$ cat config.mk
export PLATFORM = ihp-sg13g2
export DESIGN_NAME = bus_xfer_ctrl
export DESIGN_NICKNAME = d
export VERILOG_FILES = /design/src/rtl/bus_ctrl_pkg.sv /design/src/rtl/rr_arbiter.sv /design/src/rtl/bus_xfer_ctrl.sv
export SDC_FILE = /design/constraint.sdc
export NUM_CORES = 1
export LEC_CHECK = 0
export ABC_CLOCK_PERIOD_IN_PS = 1100
export BUFFER_PORTS_ARGS = -buffer_cell sg13g2_buf_2
export CAP_MARGIN = 20
export CORE_MARGIN = 20
export CORE_UTILIZATION = 45
export DETAILED_ROUTE_END_ITERATION = 7
export GPL_TIMING_DRIVEN = 0
export PLACE_DENSITY = 0.89
export SLEW_MARGIN = 20
export SYNTH_ARGS = -nofsm -noshare
export SYNTH_HDL_FRONTEND = slang
export SYNTH_SLANG_ARGS = --single-unit
$ cat constraint.sdc
create_clock -name i_clk -period 1.1 [get_ports i_clk]
set_input_delay 0.11 -clock i_clk [delete_from_list [all_inputs] [get_ports i_clk]]
set_output_delay 0.11 -clock i_clk [all_outputs]
set_load 0.01 [all_outputs]
$ cat src/rtl/bus_ctrl_pkg.sv
// bus_ctrl_pkg: shared constants, FSM state type and select decoder for the bus transfer controller
package bus_ctrl_pkg;
  localparam int SEL_W = 4;
  localparam int NUM_REGS = 16;
  typedef enum logic [1:0] {IDLE, DRIVE, WRITE} state_t;
  function automatic logic [NUM_REGS-1:0] sel_onehot(input logic [SEL_W-1:0] sel);
    return NUM_REGS'(1) << sel;
  endfunction
endpackage

$ cat src/rtl/rr_arbiter.sv
// rr_arbiter: combinational round-robin pick of the first set request at or after the pointer
//   i_req   : per-requester request vector
//   i_ptr   : requester index with highest priority this round
//   o_idx   : winning requester index (valid only when o_valid)
//   o_valid : any request present
module rr_arbiter #(
  parameter int NUM_REQ = 4,
  localparam int PW = (NUM_REQ > 1) ? $clog2(NUM_REQ) : 1
) (
  input  logic [NUM_REQ-1:0] i_req,
  input  logic [PW-1:0]      i_ptr,
  output logic [PW-1:0]      o_idx,
  output logic               o_valid
);
  logic [PW-1:0] w_cand;
  // Scan from the farthest candidate back to the pointer so the nearest set bit wins last.
  always_comb begin
    o_idx = '0;
    w_cand = '0;
    for (int k = NUM_REQ - 1; k >= 0; k--) begin
      w_cand = PW'((int'(i_ptr) + k) % NUM_REQ);
      if (i_req[w_cand]) o_idx = w_cand;
    end
  end
  assign o_valid = |i_req;
endmodule

$ cat src/rtl/bus_xfer_ctrl.sv
// bus_xfer_ctrl: round-robin sequencer of register-to-register transfers over the shared bus
//   i_clk, i_rst         : clock, asynchronous active-high reset
//   i_req                : per-requester level request, held until o_done
//   i_src_sel/i_dst_sel  : per-requester source/destination, requester i at [i*SEL_W +: SEL_W]
//   o_grant              : one-hot winner during DRIVE and WRITE
//   o_done               : one-hot one-cycle pulse in WRITE
//   o_err                : pulse with o_done for a rejected write to register 0
//   o_sel                : bus mux select (latched source, holds while idle)
//   o_load_en            : one-hot destination load enable in WRITE
//   o_busy               : high while not IDLE
// Build option: define R0_PROTECT_EN to block writes to register 0 and flag them on o_err.
module bus_xfer_ctrl
  import bus_ctrl_pkg::*;
#(
  parameter int NUM_REQ = 4,
  localparam int PW = (NUM_REQ > 1) ? $clog2(NUM_REQ) : 1
) (
  input  logic                     i_clk,
  input  logic                     i_rst,
  input  logic [NUM_REQ-1:0]       i_req,
  input  logic [NUM_REQ*SEL_W-1:0] i_src_sel,
  input  logic [NUM_REQ*SEL_W-1:0] i_dst_sel,
  output logic [NUM_REQ-1:0]       o_grant,
  output logic [NUM_REQ-1:0]       o_done,
  output logic                     o_err,
  output logic [SEL_W-1:0]         o_sel,
  output logic [NUM_REGS-1:0]      o_load_en,
  output logic                     o_busy
);
  state_t r_state, w_next;
  logic [PW-1:0] r_ptr, r_win, w_win;
  logic w_valid, w_prot;
  logic [SEL_W-1:0] r_src, r_dst;
  rr_arbiter #(.NUM_REQ(NUM_REQ)) u_arb (
    .i_req  (i_req),
    .i_ptr  (r_ptr),
    .o_idx  (w_win),
    .o_valid(w_valid)
  );
  always_ff @(posedge i_clk or posedge i_rst) begin
    if (i_rst) r_state <= IDLE;
    else r_state <= w_next;
  end
  // The command is captured only in IDLE, so requester changes mid-transfer are ignored.
  always_ff @(posedge i_clk or posedge i_rst) begin
    if (i_rst) begin
      r_ptr <= '0;
      r_win <= '0;
      r_src <= '0;
      r_dst <= '0;
    end else begin
      if (r_state == IDLE && w_valid) begin
        r_win <= w_win;
        r_src <= i_src_sel[w_win*SEL_W +: SEL_W];
        r_dst <= i_dst_sel[w_win*SEL_W +: SEL_W];
      end
      if (r_state == WRITE) r_ptr <= (r_win == PW'(NUM_REQ - 1)) ? '0 : r_win + 1'b1;
    end
  end
  always_comb begin
    w_next = (r_state == IDLE) ? (w_valid ? DRIVE : IDLE) : (r_state == DRIVE) ? WRITE : IDLE;
  end
`ifdef R0_PROTECT_EN
  assign w_prot = (r_dst == '0);
`else
  assign w_prot = 1'b0;
`endif
  always_comb begin
    o_busy = (r_state != IDLE);
    o_grant = o_busy ? NUM_REQ'(1) << r_win : '0;
    o_done = (r_state == WRITE) ? NUM_REQ'(1) << r_win : '0;
    o_load_en = (r_state == WRITE && !w_prot) ? sel_onehot(r_dst) : '0;
    o_err = (r_state == WRITE) && w_prot;
    o_sel = r_src;
  end
endmodule

$ cat ihp-sg13g2_excerpts/config.mk
# Excerpt of ihp-sg13g2/config.mk
# The design's config.mk overrides what is set with ?=.
export DONT_USE_CELLS += \
sg13g2_lgcp_1 \
sg13g2_sighold \
sg13g2_slgcp_1 \
sg13g2_dfrbp_2
export MIN_ROUTING_LAYER    ?= Metal2
export MAX_ROUTING_LAYER    ?= Metal5
$ cat ihp-sg13g2_excerpts/tech.lef
# Excerpt of ihp-sg13g2/lef/sg13g2_tech.lef
LAYER Metal1
  TYPE ROUTING ;
  DIRECTION HORIZONTAL ;
  PITCH 0.42 ;
  WIDTH 0.16 ;
END Metal1
LAYER Metal2
  TYPE ROUTING ;
  DIRECTION VERTICAL ;
  PITCH 0.48 ;
  WIDTH 0.20 ;
END Metal2
LAYER Metal3
  TYPE ROUTING ;
  DIRECTION HORIZONTAL ;
  PITCH 0.42 ;
  WIDTH 0.20 ;
END Metal3
LAYER Metal4
  TYPE ROUTING ;
  DIRECTION VERTICAL ;
  PITCH 0.48 ;
  WIDTH 0.20 ;
END Metal4
LAYER Metal5
  TYPE ROUTING ;
  DIRECTION HORIZONTAL ;
  PITCH 0.42 ;
  WIDTH 0.20 ;
END Metal5
# Excerpt of ihp-sg13g2/lef/sg13g2_stdcell.lef
SITE CoreSite
  CLASS CORE ;
  SIZE 0.48 BY 3.78 ;
END CoreSite
$ cat ihp-sg13g2_excerpts/setRC.tcl
# Excerpt of ihp-sg13g2/setRC.tcl
# Resistance in kohm and capacitance in pF, per um of wire. Final timing uses extracted values instead.
set_layer_rc -layer Metal2 -resistance 2.53519E-03 -capacitance 1.69121E-04
set_layer_rc -layer Metal3 -resistance 1.54329E-03 -capacitance 1.82832E-04
set_layer_rc -layer Metal4 -resistance 6.31424E-04 -capacitance 1.66454E-04
set_layer_rc -layer Metal5 -resistance 6.84051E-04 -capacitance 8.57431E-05
set_wire_rc -signal -resistance 2.07259E-03 -capacitance 1.73072E-04
set_wire_rc -clock -resistance 2.48603E-03 -capacitance 1.44812E-04
$ cat ihp-sg13g2_excerpts/cells.lib
/* An excerpt, not the whole library; the values are those that the flow read. It holds, for a
   selection of cell families, the type with the most instances after synthesis (run 1). Some cells
   of the worst setup path after layout (run 1) are included. Some of that path's arcs have their
   delay table, with only the index points near the path's slews and loads. Of an arc's conditions,
   only those that set its delay on the path are kept. Everything else is left out. */
/* ihp-sg13g2/lib/sg13g2_stdcell_typ_1p20V_25C.lib */
library (sg13g2_stdcell_typ_1p20V_25C) {
  delay_model : table_lookup;
  capacitive_load_unit (1,pf);
  leakage_power_unit : "1pW";
  time_unit : "1ns";
  voltage_unit : "1V";
  nom_temperature : 25;
  nom_voltage : 1.2;
  operating_conditions (sg13g2_stdcell_typ_1p20V_25C) {
    process : 1;
    temperature : 25;
    voltage : 1.2;
  }
  lu_table_template (TIMING_DELAY_7x7ds1) {
    variable_1 : input_net_transition;
    variable_2 : total_output_net_capacitance;
  }
  cell (sg13g2_a21o_1) {
    area : 12.7008;
    cell_leakage_power : 158.296;
    pin (X) {
      direction : "output";
      function : "((A1*A2)+B1)";
    }
    pin (A1) {
      direction : "input";
      capacitance : 0.00271758;
      rise_capacitance : 0.00270998;
      fall_capacitance : 0.00272519;
    }
    pin (A2) {
      direction : "input";
      capacitance : 0.00280734;
      rise_capacitance : 0.00285139;
      fall_capacitance : 0.00276328;
    }
    pin (B1) {
      direction : "input";
      capacitance : 0.00263163;
      rise_capacitance : 0.00269596;
      fall_capacitance : 0.00256731;
    }
  }
  cell (sg13g2_buf_1) {
    area : 7.2576;
    pin (X) {
      direction : "output";
      function : "A";
      timing () {
        related_pin : "A";
        timing_sense : positive_unate;
        timing_type : combinational;
        cell_fall (TIMING_DELAY_7x7ds1) {
          index_1 ("0.0186, 0.0966");
          index_2 ("0.0234, 0.039");
          values ( \
            "0.107891, 0.142774", \
            "0.142136, 0.177085" \
          );
        }
      }
    }
    pin (A) {
      direction : "input";
      capacitance : 0.00226339;
      rise_capacitance : 0.00229273;
      fall_capacitance : 0.00223405;
    }
  }
  cell (sg13g2_buf_8) {
    area : 23.5872;
    pin (X) {
      direction : "output";
      function : "A";
      timing () {
        related_pin : "A";
        timing_sense : positive_unate;
        timing_type : combinational;
        cell_fall (TIMING_DELAY_7x7ds1) {
          index_1 ("0.0186, 0.0966");
          index_2 ("0.001, 0.1872");
          values ( \
            "0.0630408, 0.128584", \
            "0.100198, 0.166951" \
          );
        }
      }
    }
    pin (A) {
      direction : "input";
      capacitance : 0.00856578;
      rise_capacitance : 0.00870885;
      fall_capacitance : 0.00842272;
    }
  }
  cell (sg13g2_dfrbpq_1) {
    area : 48.9888;
    cell_leakage_power : 510.516;
    pin (Q) {
      direction : "output";
      function : "IQ";
    }
    pin (CLK) {
      direction : "input";
      capacitance : 0.00276968;
      rise_capacitance : 0.00296935;
      fall_capacitance : 0.00253673;
    }
    pin (D) {
      direction : "input";
      capacitance : 0.00141962;
      rise_capacitance : 0.00140953;
      fall_capacitance : 0.00142972;
    }
    pin (RESET_B) {
      direction : "input";
      capacitance : 0.00508666;
      rise_capacitance : 0.00509659;
      fall_capacitance : 0.00507838;
    }
    ff (IQ,IQN) {
      clear : "RESET_B'";
      clocked_on : "CLK";
      next_state : "D";
    }
  }
  cell (sg13g2_dfrbpq_2) {
    area : 50.8032;
    pin (Q) {
      direction : "output";
      function : "IQ";
      timing () {
        related_pin : "CLK";
        timing_sense : non_unate;
        timing_type : rising_edge;
        cell_rise (TIMING_DELAY_7x7ds1) {
          index_1 ("0.0186, 0.0966, 0.174");
          index_2 ("0.001, 0.0468");
          values ( \
            "0.167479, 0.239245", \
            "0.205028, 0.276785", \
            "0.230715, 0.302456" \
          );
        }
      }
    }
    pin (CLK) {
      direction : "input";
      capacitance : 0.00277906;
      rise_capacitance : 0.00297907;
      fall_capacitance : 0.00254571;
    }
    pin (D) {
      direction : "input";
      capacitance : 0.00142328;
      rise_capacitance : 0.00141333;
      fall_capacitance : 0.00143324;
    }
    pin (RESET_B) {
      direction : "input";
      capacitance : 0.00513072;
      rise_capacitance : 0.00514108;
      fall_capacitance : 0.00512209;
    }
    ff (IQ,IQN) {
      clear : "RESET_B'";
      clocked_on : "CLK";
      next_state : "D";
    }
  }
  cell (sg13g2_inv_1) {
    area : 5.4432;
    cell_leakage_power : 63.0032;
    pin (Y) {
      direction : "output";
      function : "!(A)";
    }
    pin (A) {
      direction : "input";
      capacitance : 0.00286745;
      rise_capacitance : 0.0029192;
      fall_capacitance : 0.00281571;
    }
  }
  cell (sg13g2_mux2_1) {
    area : 18.144;
    pin (X) {
      direction : "output";
      function : "(!S*A0)+(S*A1)";
      timing () {
        related_pin : "S";
        timing_sense : negative_unate;
        timing_type : combinational;
        when : "(A0 * !A1)";
        cell_fall (TIMING_DELAY_7x7ds1) {
          index_1 ("0.0186, 0.0966");
          index_2 ("0.001, 0.0234");
          values ( \
            "0.138607, 0.204684", \
            "0.171992, 0.237997" \
          );
        }
      }
    }
    pin (A0) {
      direction : "input";
      capacitance : 0.00278055;
      rise_capacitance : 0.00282301;
      fall_capacitance : 0.00273808;
    }
    pin (A1) {
      direction : "input";
      capacitance : 0.00288461;
      rise_capacitance : 0.0029269;
      fall_capacitance : 0.00284232;
    }
    pin (S) {
      direction : "input";
      capacitance : 0.00505031;
      rise_capacitance : 0.00509659;
      fall_capacitance : 0.00500403;
    }
  }
  cell (sg13g2_nand4_1) {
    area : 10.8864;
    cell_leakage_power : 91.5718;
    pin (Y) {
      direction : "output";
      function : "!(A*B*C*D)";
      timing () {
        related_pin : "A";
        timing_sense : negative_unate;
        timing_type : combinational;
        cell_fall (TIMING_DELAY_7x7ds1) {
          index_1 ("0.174, 0.3294");
          index_2 ("0.001, 0.0234");
          values ( \
            "0.101703, 0.302745", \
            "0.128065, 0.362824" \
          );
        }
      }
    }
    pin (A) {
      direction : "input";
      capacitance : 0.00287103;
      rise_capacitance : 0.00290247;
      fall_capacitance : 0.00283958;
    }
    pin (B) {
      direction : "input";
      capacitance : 0.00301034;
      rise_capacitance : 0.00310698;
      fall_capacitance : 0.00291369;
    }
    pin (C) {
      direction : "input";
      capacitance : 0.00302907;
      rise_capacitance : 0.00313842;
      fall_capacitance : 0.00291972;
    }
    pin (D) {
      direction : "input";
      capacitance : 0.00299934;
      rise_capacitance : 0.00312127;
      fall_capacitance : 0.00287742;
    }
  }
  cell (sg13g2_nor2_1) {
    area : 7.2576;
    cell_leakage_power : 82.9235;
    pin (Y) {
      direction : "output";
      function : "!(A+B)";
    }
    pin (A) {
      direction : "input";
      capacitance : 0.00304068;
      rise_capacitance : 0.00301218;
      fall_capacitance : 0.00306918;
    }
    pin (B) {
      direction : "input";
      capacitance : 0.00291906;
      rise_capacitance : 0.00299277;
      fall_capacitance : 0.00284534;
    }
  }
  cell (sg13g2_o21ai_1) {
    area : 9.072;
    pin (Y) {
      direction : "output";
      function : "!((A1+A2)*B1)";
      timing () {
        related_pin : "A2";
        timing_sense : negative_unate;
        timing_type : combinational;
        cell_rise (TIMING_DELAY_7x7ds1) {
          index_1 ("0.0186, 0.0966");
          index_2 ("0.001, 0.0234");
          values ( \
            "0.0584838, 0.216364", \
            "0.0878974, 0.251992" \
          );
        }
      }
    }
    pin (A1) {
      direction : "input";
      capacitance : 0.00337155;
      rise_capacitance : 0.00346418;
      fall_capacitance : 0.00327892;
    }
    pin (A2) {
      direction : "input";
      capacitance : 0.0033406;
      rise_capacitance : 0.00352754;
      fall_capacitance : 0.00315366;
    }
    pin (B1) {
      direction : "input";
      capacitance : 0.00320963;
      rise_capacitance : 0.00329962;
      fall_capacitance : 0.00311964;
    }
  }
}
Word level (Yosys, flattened, before mapping)
Index checks and enable logic that the tools add are counted.
- register bits: 14
- output and inout port bits: 30
- word-level logic and storage cells: 43
- bits of input ports: 38
- mux-type cells: 19
- shifts and indexed selects: 4
- magnitude comparators: 4
- reductions and logical operators: 4
- equal/unequal tests: 3
- add/sub/neg operators: 4
- operators by type and width (cell ; number):
    $shiftx A16 B5 Y4 ; 2
    $mux W16 ; 1
    $shl A1 B4 Y16 const A ; 1
    $mux W2 ; 7
    $lt A2 B3 Y1 const B ; 4
    $bmux W1 S2 ; 4
    $mux W4 ; 2
    $mux W1 ; 5
    $add A2 B1 Y2 const B ; 2
    $add A2 B2 Y2 const B ; 2
    $eq A2 B2 Y1 const B ; 2
    $reduce_or A4 Y1 ; 1
    $shl A1 B2 Y4 const A ; 1
    $eq A2 B1 Y1 const B ; 1
    $logic_not A2 Y1 ; 1
    $reduce_bool A2 Y1 ; 1
    $logic_and A1 B1 Y1 ; 1

Logic depth before layout (Yosys ltp)
Gate-level depths: netlist (run 1).
- word-level depth: 8
- depth in mapped cells: 8
- gate-level depth less buffers: 5

Hierarchy
Synthesis (run 1) repeated with hierarchy kept, for this count alone.
- cells, all modules: 103
- area total of the unflattened synthesis: 1814.4 µm²
- modules (own cells, without submodules) (module ; cells an instance ; sequential area each (µm²) ; area an instance (µm²) ; instances):
    bus_xfer_ctrl ; 89 ; 685.8 ; 1681.9 ; 1
    rr_arbiter ; 14 ; 0.0 ; 132.5 ; 1

Least setup slack after synthesis (run 1)
Ideal clock, no wire load.
- path type: reg2reg
- start: register r_ptr[1]
- end: register r_src[0] (netlist: o_sel[0])
- period minus slack after synthesis: 1.127 ns
- slack: -0.027 ns
- buffers on the path: 2
- data required time: 0.977 ns
- cell stages (with the launch flop): 8
- arrival: 1.004 ns
- path through: dfrbpq_1 -> mux2_1 -> buf_4 -> and2_1 -> buf_4 -> nor3_2 -> nand4_1 -> nand4_1
- longest elaborated chain between the ends: 8
- ends and longest elaborated chain (element ; line ; text):
    start: declaration ; bus_xfer_ctrl.sv:31 ; logic [PW-1:0] r_ptr, r_win, w_win;
    start signal: assignment ; bus_xfer_ctrl.sv:57 ; if (r_state == WRITE) r_ptr <= (r_win == PW'(NUM_REQ - 1)) ? '0 : r_win + 1'b1;
    $add A2 B2 Y2 ; rr_arbiter.sv:21 ; w_cand = PW'((int'(i_ptr) + k) % NUM_REQ);
    $bmux W1 S2 ; rr_arbiter.sv:22 ; if (i_req[w_cand]) o_idx = w_cand;
    $mux W1 (implied by the code) ; rr_arbiter.sv:22 ;
    $mux W2 (3 in series) ; rr_arbiter.sv:22 ;
    $mux W2 * ; rr_arbiter.sv:22 ;
    $shiftx A16 B5 Y4 * ; bus_xfer_ctrl.sv:54 ; r_src <= i_src_sel[w_win*SEL_W +: SEL_W];
    end signal: assignment ; bus_xfer_ctrl.sv:54 ;
    end: declaration ; bus_xfer_ctrl.sv:33 ; logic [SEL_W-1:0] r_src, r_dst;
Mark *: on every way between the ends. The rest lies on a longest branch, timed or not. The select of a mux whose other input is x is not followed.
A chain may end at the register's enable or synchronous reset.

Worst setup path in the final report (run 1)
- start: register r_ptr[1]
- end: register r_dst[1]
- longest elaborated chain between the ends: 8
- ends and longest elaborated chain (element ; line ; text):
    $add A2 B2 Y2 ; rr_arbiter.sv:21 ;
    $bmux W1 S2 ; rr_arbiter.sv:22 ;
    $mux W1 (implied by the code) ; rr_arbiter.sv:22 ;
    $mux W2 (3 in series) ; rr_arbiter.sv:22 ;
    $mux W2 * ; rr_arbiter.sv:22 ;
    $shiftx A16 B5 Y4 * ; bus_xfer_ctrl.sv:55 ; r_dst <= i_dst_sel[w_win*SEL_W +: SEL_W];
    end signal: assignment ; bus_xfer_ctrl.sv:55 ;
    end: declaration ; bus_xfer_ctrl.sv:33 ;
Marked as above.

Use of the excerpt's cells after synthesis (run 1)
- instances and area (cell type ; number ; area (µm²)):
    nand4_1 ; 24 ; 261.3
    nor2_1 ; 19 ; 137.9
    dfrbpq_1 ; 14 ; 685.8
    inv_1 ; 13 ; 70.8
    a21o_1 ; 10 ; 127.0
    o21ai_1 ; 10 ; 90.7
    buf_1 ; 4 ; 29.0
    buf_8 ; 1 ; 23.6
    mux2_1 ; 1 ; 18.1
    types not in the excerpt (19) ; 94 ; 945.3
    all cells ; 190 ; 2389.6

Slew, load and delay along the final worst setup path (run 1)
Extracted parasitics: loads include the wires, and delays are computed at the effective capacitance, not at the whole load.
- path type: reg2reg
- clock arrival at the launching flip-flop: 0.1766 ns
- arcs (cell type ; arc ; edges ; wire delay to the input (ns) ; input slew (ns) ; load (pF) ; arc delay (ns) ; output arrival (ns)):
    dfrbpq_2 ; CLK -> Q ; rise -> rise ; 0.0000 ; 0.0502 ; 0.0217 ; 0.2149 ; 0.3915
    mux2_1 ; S -> X ; rise -> fall ; 0.0002 ; 0.0560 ; 0.0145 ; 0.1942 ; 0.5859
    buf_8 ; A -> X ; fall -> fall ; 0.0002 ; 0.0680 ; 0.0107 ; 0.0900 ; 0.6761
    buf_1 ; A -> X ; fall -> fall ; 0.0001 ; 0.0214 ; 0.0297 ; 0.1228 ; 0.7990
    nand3_1 ; C -> Y ; fall -> rise ; 0.0005 ; 0.0976 ; 0.0067 ; 0.0818 ; 0.8814
    nand3_1 ; C -> Y ; rise -> fall ; 0.0001 ; 0.0595 ; 0.0052 ; 0.0967 ; 0.9782
    o21ai_1 ; A2 -> Y ; fall -> rise ; 0.0001 ; 0.0684 ; 0.0159 ; 0.1847 ; 1.1629
    nand4_1 ; A -> Y ; rise -> fall ; 0.0004 ; 0.1873 ; 0.0128 ; 0.2110 ; 1.3742
- arrival: 1.3745 ns
- data required time: 1.1177 ns
- slack: -0.2568 ns

==> results of run 1 <==
## metrics by stage
| stage | cells | worst slack [ns] |
|---|---|---|
| 2_1_floorplan | 190 | 0.00322 |
| 3_3_place_gp | 256 | -0.103 |
| 3_5_place_dp | 274 | -0.546 |
| 4_1_cts | 292 | -0.0749 |
| 5_1_grt | 302 | -0.327 |
| 6_report | 302 | -0.257 |
## final timing paths
check / cells past startpoint / endpoint / start
max: 7 / r_dst[1]$_DFFE_PP0P_ / r_ptr[1]$_DFFE_PP0P_
min: 3 / o_sel[1]$_DFFE_PP0P_ / i_src_sel[1]
max reg2reg: 7 / r_dst[1]$_DFFE_PP0P_ / r_ptr[1]$_DFFE_PP0P_
min reg2reg: 1 / r_state[1]$_DFF_PP0_ / r_state[1]$_DFF_PP0_
max in group asynchronous: 3 / r_state[0]$_DFF_PP0_ / i_rst
min in group asynchronous: 3 / r_dst[0]$_DFFE_PP0P_ / i_rst
## cell usage in the layout (no fill, tap or decap), types with 3 or more instances in the layout
master,n
nor2b_1,3
nand2b_1,14
inv_1,11
buf_4,11
dfrbpq_1,12
nand3b_1,10
nand2_1,12
nor4_1,11
buf_2,76
o21ai_1,10
a21o_1,10
buf_8,9
inv_2,3
nand3_1,17
nor2_1,18
buf_1,28
nand4_1,24
## layer usage
metal	wire length, µm	share of wire, %	track usage, %
Metal5	17	0.20	0
Metal4	774	9.2	0.231
Metal3	3540	42	12.6
Metal2	4120	49	22.1
## where the power goes
group	total [mW]	switching, mW	internal [mW]
combinational	2.04	1.00	1.03
sequential	1.22	0.176	1.04
clock	0.229	0.117	0.111
total	3.48	1.30	2.19
## flip-flops by register name, summed over array words and instances (netlist names)
signal / flops
r_ptr: 2
r_dst: 4
r_win: 2
o_sel: 4
r_state: 2
## what timing repair did
action                     in CTS  in global routing
pin swaps                      24                 18
setup buffers                  18                 11
setup endpoints to repair      13                 25
hold endpoints to repair        0                  0
gates resized for setup        34                 16
## cells by family after synthesis
group	after synthesis	synth area share, %
buf+inv	28	10.0
flops	14	28.7
mux	1	0.759
other cells	1	0.304
compound gates	24	11.1
simple gates	122	49.1
## worst max-delay path, stage by stage, from the launching register on
cell and delay, ns:
dfrbpq_2 0.21, mux2_1 0.19, buf_8 0.09, buf_1 0.12
nand3_1 0.08, nand3_1 0.10, o21ai_1 0.18, nand4_1 0.21
## cell type report
type	count	area, µm²
flip-flops and latches	14	689
clock buffers	4	50.8
repair buffers	111	1150
multi-input cells	147	1490
plain buffers	11	154
inverters	14	81.6
fillers	238	1310
tie cells	1	7.26
==> results.json, run 1 <==
{
  "synth_area_um2": 2390,
  "clock_latency_ns": 0.18,
  "outcome": "finished, violations left",
  "synth.distinct_cells": 28,
  "arrival_ns": 1.37,
  "synthCells": 190,
  "worstSetupPathType": "reg -> reg",
  "critPathLaunchType": "flip-flop",
  "yosys-top-cells-count": "nand4_1 (24), nor2_1 (19), nand3_1 (17), nand2b_1 (15), dfrbpq_1 (14)",
  "rsz0062_at_grt": "true",
  "clockRootBuffer": "buf_4",
  "min_path_type": "in -> reg",
  "stdcell_area_um2": 3620,
  "setup_viol": 9,
  "min_period_over_period_pct": 123,
  "n_tap_cell": 0,
  "ys_ff_latch": 14,
  "htreeDepth": 1,
  "gp_congestion": 0.530,
  "grt_pass1_vias": 1864,
  "postLayoutCoreUtil_pct": 73.5,
  "drc": 0,
  "hpwl_um": 5460,
  "global_route.usage.total_pct": 8.41,
  "fin_ws_ns": -0.257,
  "io_buffers": 66,
  "overflow": 0,
  "violations": "negative setup slack",
  "p_leak_nw": 110,
  "drv_slew": 0,
  "drive_gt1_share_pct": 37.1,
  "fin_tns_setup_ns": -1.44,
  "die_w_um": 113,
  "vias": 1953,
  "ioPinCount": 68,
  "drv_fanout": 0,
  "antenna_found_initial": 0,
  "cts_tree": "done",
  "ir_worst_vdd_uv": 7420,
  "cts_buffer_depth": 2,
  "core_area_um2": 4930,
  "hold_viol": 0,
  "die_y_um": 113,
  "yosysTopAreaCell": "dfrbpq_1",
  "first_pass_iters": 4,
  "synth_top_area_share_pct": 28.7,
  "wl_per_cell_um": 28.0,
  "finalNetCount": 341,
  "synth-seq-area-share_pct": 28.7,
  "vias_per_cell": 6.47,
  "fin_total_pwr_mw": 3.48,
  "ys_warn_count": 1,
  "rrSetupSlack_ns": -0.26,
  "whs_ns": 0.141,
  "postPlaceCellArea_um2": 3120,
  "syn_avg_cell_area_um2": 12.6,
  "finalCriticalPeriod_ns": 1.36,
  "area_growth_pct": 51.6,
  "p_per_area_nw_per_um2": 962,
  "cp-end-kind": "flip-flop",
  "cap_violations": 0,
  "required_ns": 1.12,
  "cts_made_buffers": 3,
  "drt_iter0_drc": 213,
  "worstPathMaxFanout": 7,
  "cts.sinks": 14,
  "die_area_um2": 12700,
  "yosys-top-cells-area": "dfrbpq_1 (29%), nand4_1 (11%), nand3_1 (6.5%)",
  "grt_max_degree": 9,
  "antennaDiodeCount": 0,
  "cts.clk_slew.worst_paths_ns": 0.06,
  "initial_core_util_pct": 48.5,
  "synth.most_common_cell": "nand4_1",
  "synthFlopType": "dfrbpq_1",
  "slew_headroom_pct": 89.5,
  "synth_nets": 228,
  "max_slew.worst_pin.slew_ns": 0.263,
  "max_freq_ghz": 0.737,
  "drt-total-wl_um": 8450,
  "skew_ns": 0.00508,
  "num_rows": 18,
  "grt_pass1_wl_um": 11900,
  "drtAntennaViolNets": 0,
  "cts_hold_buffers": 0
}
(Power assumes the default switching activity.)
==> run 2: changes to the inputs <==
- ABC_CLOCK_PERIOD_IN_PS: 1100 -> 1600
- CORE_MARGIN: 20 -> not set
- PLACE_DENSITY: 0.89 -> 0.83
- clock period: 1.1 -> 1.6 ns (I/O delays scaled with it)
==> run 2 against run 1 <==
The flow now finishes without violations. Sequential power decreased by 33%. Clock skew is 0.0018 ns lower. Global-route usage is 0.64 points lower. Via count fell by 14%. Worst setup slack better by 0.34 ns. Critical path type unchanged. Largest power group unchanged.
==> results.json, run 2 (same netlist as run 1, synthesis figures left out) <==
{
  "outcome": "complete, no violations",
  "grt_pass1_vias": 1667,
  "die_y_um": 108,
  "finalNetCount": 318,
  "required_ns": 1.65,
  "antennaDiodeCount": 0,
  "grt_pass1_wl_um": 10300,
  "drc": 0,
  "cts_buffer_depth": 2,
  "drive_gt1_share_pct": 31.7,
  "finalCriticalPeriod_ns": 1.52,
  "clock_power_share_pct": 7.0,
  "p_switching_mw": 0.735,
  "max_freq_ghz": 0.660,
  "cap_violations": 0,
  "grt_max_degree": 9,
  "cts_hold_buffers": 0,
  "stdcell_area_um2": 3180,
  "p_per_area_nw_per_um2": 622,
  "ir_worst_vdd_uv": 9040,
  "critPathLaunchType": "flip-flop",
  "swShare_pct": 37.2,
  "core_area_um2": 4930,
  "hold_viol": 0,
  "wl_per_cell_um": 23.4,
  "layout_commonest_cell": "buf_2",
  "drt-total-wl_um": 6520,
  "clockRootBuffer": "buf_4",
  "area_growth_pct": 33.2,
  "fillers": 277,
  "p_seq_share_pct": 41.1,
  "die_area_um2": 11600,
  "slew_headroom_pct": 89.4,
  "vias_per_cell": 6.03,
  "overflow": 0,
  "postPlaceCellArea_um2": 3120,
  "max_slew.worst_pin.slew_ns": 0.266,
  "cts_made_buffers": 3,
  "drv_slew": 0,
  "vias": 1675,
  "combPwrFrac_pct": 52.0,
  "final_cell_mix": "buf_2 (73), nand4_1 (24), nor2_1 (19), buf_1 (19), nand3_1 (17)",
  "postLayoutCoreUtil_pct": 64.5,
  "n_tap_cell": 0,
  "gp_congestion": 0.498,
  "pre_cts_slack_ns": -0.139,
  "cp-end-kind": "flip-flop",
  "setup_viol": 0,
  "ff2ff_path_depth": 9,
  "io_buffers": 66,
  "drv_fanout": 0,
  "htreeDepth": 1,
  "power.internal_mw": 1.24,
  "worstPathMaxFanout": 8,
  "min_period_over_period_pct": 94.7,
  "ioPinCount": 68,
  "cts_tree": "done",
  "cts.clk_slew.worst_paths_ns": 0.05,
  "initial_core_util_pct": 48.5,
  "hold_depth": 3,
  "clock_latency_ns": 0.17,
  "die_w_um": 108,
  "hpwl_um": 5380,
  "fin_ws_ns": 0.0841,
  "first_pass_iters": 4,
  "num_rows": 18,
  "arrival_ns": 1.57,
  "global_route.usage.total_pct": 7.77,
  "fin_total_pwr_mw": 1.98,
  "antenna_found_initial": 0,
  "p_leak_nw": 126,
  "drt_iter0_drc": 156,
  "cts.sinks": 14,
  "drtAntennaViolNets": 0,
  "worstSetupPathType": "reg -> reg",
  "min_path_type": "in -> reg",
  "skew_ns": 0.00332
}
## run 2: path summary, 6_finish.rpt
| check | start | end | slack (ns) |
|---|---|---|---|
| min reg2reg | r_state[1]$_DFF_PP0_ | r_state[1]$_DFF_PP0_ | 0.27 |
| min | i_src_sel[1] | o_sel[1]$_DFFE_PP0P_ | 0.21 |
| max | r_ptr[1]$_DFFE_PP0P_ | r_dst[1]$_DFFE_PP0P_ | 0.08 |
| max reg2reg | r_ptr[1]$_DFFE_PP0P_ | r_dst[1]$_DFFE_PP0P_ | 0.08 |
| min in group asynchronous | i_rst | r_state[0]$_DFF_PP0_ | 0.39 |
| max in group asynchronous | i_rst | r_dst[2]$_DFFE_PP0P_ | 0.92 |
## run 2: timing repair
item,CTS,global route
resized for setup,3,2
endpoints found under the setup margin,7,7
setup buffers,0,1
endpoints found under the hold margin,0,0
pin swaps,0,5
cloned,0,0
## run 2: power groups by stage
stage / clock network, mW / registers (mW) / logic (mW)
after floorplan: 0 / 0.804 / 0.652
after global placement: 0 / 0.813 / 0.930
after detailed placement: 0 / 0.818 / 1.01
after CTS: 0.138 / 0.812 / 1.02
after global routing: 0.149 / 0.832 / 1.14
final: 0.138 / 0.813 / 1.03
## run 2: stage by stage
step | hold WS [ns] | setup TNS [ns] | std cells
after floorplan | 0.240 | 0 | 190
after global placement | 0.250 | 0 | 256
after detailed placement | 0.256 | -0.878 | 274
after CTS | 0.212 | 0 | 277
after global routing | 0.213 | -0.0209 | 278
final | 0.214 | 0 | 278
## run 2: final cells by class
| cell class | instances | area (µm²) | area share [%] |
|---|---|---|---|
| buffer | 14 | 161 | 5.07 |
| sequential | 14 | 686 | 21.6 |
| tie | 1 | 7.26 | 0.228 |
| clock buffer | 3 | 43.5 | 1.37 |
| timing repair buffer | 85 | 749 | 23.5 |
| multi-input combinational | 147 | 1460 | 45.8 |
| inverter | 14 | 78.0 | 2.45 |
## run 2: critical path: stages, from the launching register on
cell      delay [ns]
dfrbpq_1        0.23
nand2_2         0.08
buf_1           0.15
a221oi_1        0.21
or2_1           0.13
buf_4           0.11
buf_8           0.08
buf_1           0.16
nand4_1         0.17
nand4_1         0.07
## run 2: routing by layer
layer	routed length (µm)	vias to the layer above	part of all wire, %	track usage [%]
Metal1	-	867	-	-
Metal2	3420	745	52	20.9
Metal3	2830	63	43	11.3
Metal4	273	0	4.2	0
Metal5	0	-	0	0
==> run 3: changes to the inputs <==
- GPL_TIMING_DRIVEN: 0 -> not set
==> run 3 against run 2 <==
Global-route usage is 0.73 points lower. Sequential share of layout area is 1.2 points higher. Power is 6.2% lower. Worst hold slack worse by 0.0053 ns. Critical path type unchanged. Largest power group unchanged. Highest routed layer unchanged.
==> results.json, run 3 (same netlist as run 1, synthesis figures left out) <==
{
  "pre_cts_slack_ns": 0.380,
  "final_cell_mix": "buf_2 (66), nand4_1 (24), nor2_1 (19), buf_1 (19), nand3_1 (17)",
  "io_buffers": 66,
  "layout_commonest_cell": "buf_2",
  "stdcell_area_um2": 3010,
  "grt_pass1_wl_um": 9400,
  "grt_pass1_vias": 1548,
  "max_slew.worst_pin.slew_ns": 0.284,
  "drtAntennaViolNets": 0,
  "drc": 0,
  "initial_core_util_pct": 48.5,
  "p_switching_mw": 0.689,
  "antenna_found_initial": 0,
  "setup_viol": 0,
  "rsz0062_at_grt": "false",
  "fin_tns_setup_ns": 0,
  "drt-total-wl_um": 6000,
  "arrival_ns": 1.30,
  "postLayoutCoreUtil_pct": 61.0,
  "postPlaceCellArea_um2": 2960,
  "cts.clk_slew.worst_paths_ns": 0.05,
  "grt_max_degree": 9,
  "gp_congestion": 0.502,
  "hold_viol": 0,
  "die_y_um": 108,
  "drv_fanout": 0,
  "cts_setup_buffers": 0,
  "p_leak_nw": 135,
  "drv_slew": 0,
  "finalNetCount": 304,
  "worstPathMaxFanout": 8,
  "overflow": 0,
  "hpwl_um": 5070,
  "timing.rr.start": "r_state[0]$_DFF_PP0_",
  "cts_resized": 0,
  "num_rows": 18,
  "outcome": "complete, no violations",
  "vias": 1571,
  "cap_violations": 0,
  "critPathLaunchType": "flip-flop",
  "cts_made_buffers": 3,
  "global_route.usage.total_pct": 7.05,
  "skew_ns": 0.000563,
  "cts_hold_buffers": 0,
  "area_growth_pct": 25.9,
  "clockRootBuffer": "buf_4",
  "wl_per_cell_um": 22.7,
  "fin_ws_ns": 0.349,
  "p_seq_share_pct": 43.7,
  "drt_iter0_drc": 115,
  "die_area_um2": 11600,
  "first_pass_iters": 4,
  "crit_start": "r_state[0]$_DFF_PP0_",
  "whs_ns": 0.209,
  "cp-end-kind": "flip-flop",
  "cts_tree": "done",
  "clock_power_share_pct": 7.2,
  "max_freq_ghz": 0.800,
  "die_w_um": 108,
  "required_ns": 1.65,
  "min_period_over_period_pct": 78.2,
  "drive_gt1_share_pct": 28.0,
  "worstSetupPathType": "reg -> reg",
  "cts_buffer_depth": 2,
  "ir_worst_vdd_uv": 6310,
  "hp-start": "i_src_sel[1]",
  "slew_headroom_pct": 88.7,
  "p_per_area_nw_per_um2": 617,
  "finalCriticalPeriod_ns": 1.25,
  "min_path_type": "in -> reg",
  "power.internal_mw": 1.17,
  "swShare_pct": 37.1,
  "clock_latency_ns": 0.17,
  "cts.sinks": 14,
  "antennaDiodeCount": 0,
  "ioPinCount": 68,
  "combPwrFrac_pct": 49.1,
  "htreeDepth": 1,
  "core_area_um2": 4930,
  "n_tap_cell": 0,
  "vias_per_cell": 5.95
}
## run 3: changes by cell type in the layout (fill, tap and decap cells not counted), sizes merged
cell | before | now
buf | 102 | 88
## run 3: worst paths after layout
| kind | end | slack [ns] | cells past startpoint |
|---|---|---|---|
| worst max-delay path | o_sel[0]$_DFFE_PP0P_ | 0.35 | 6 |
| worst max register to register | o_sel[0]$_DFFE_PP0P_ | 0.35 | 6 |
| worst min-delay path | o_sel[1]$_DFFE_PP0P_ | 0.21 | 3 |
| max in group asynchronous | r_ptr[1]$_DFFE_PP0P_ | 0.99 | 3 |
| min in group asynchronous | r_dst[3]$_DFFE_PP0P_ | 0.33 | 2 |
| worst min register to register | r_state[1]$_DFF_PP0_ | 0.27 | 1 |
## run 3: worst max-delay path, cell delays in order, from the launching register on
cell      delay [ns]
dfrbpq_1        0.19
nor2_1          0.19
nand2b_1        0.25
inv_2           0.11
buf_1           0.17
nand4_1         0.14
nand4_1         0.08
## run 3: metal layers
| metal | part of all wire [%] | track usage [%] | routed length (µm) |
|---|---|---|---|
| Metal4 | 4.0 | 0.381 | 238 |
| Metal3 | 44 | 10.5 | 2670 |
| Metal5 | 0 | 0 | 0 |
| Metal2 | 52 | 18.3 | 3090 |
## run 3: through the flow
step                      power, mW  instances
after floorplan                1.46        190
after global placement         1.70        261
after detailed placement       1.72        261
after CTS                      1.86        264
after global routing           1.99        264
final                          1.86        264
## run 3: area by class of cell
| class | count | area [µm²] |
|---|---|---|
| flip-flops and latches | 14 | 686 |
| inverters | 14 | 78.0 |
| clock buffers | 3 | 43.5 |
| tie cells | 1 | 7.26 |
| fillers | 280 | 1920 |
| repair buffers | 85 | 737 |
| multi-input cells | 147 | 1460 |
## run 3: power groups by stage
stage / sequential (mW) / combinational (mW) / clock [mW]
after CTS: 0.812 / 0.912 / 0.136
after floorplan: 0.804 / 0.652 / 0
after global placement: 0.814 / 0.888 / 0
after global routing: 0.829 / 1.01 / 0.148
final: 0.811 / 0.911 / 0.134
after detailed placement: 0.818 / 0.906 / 0
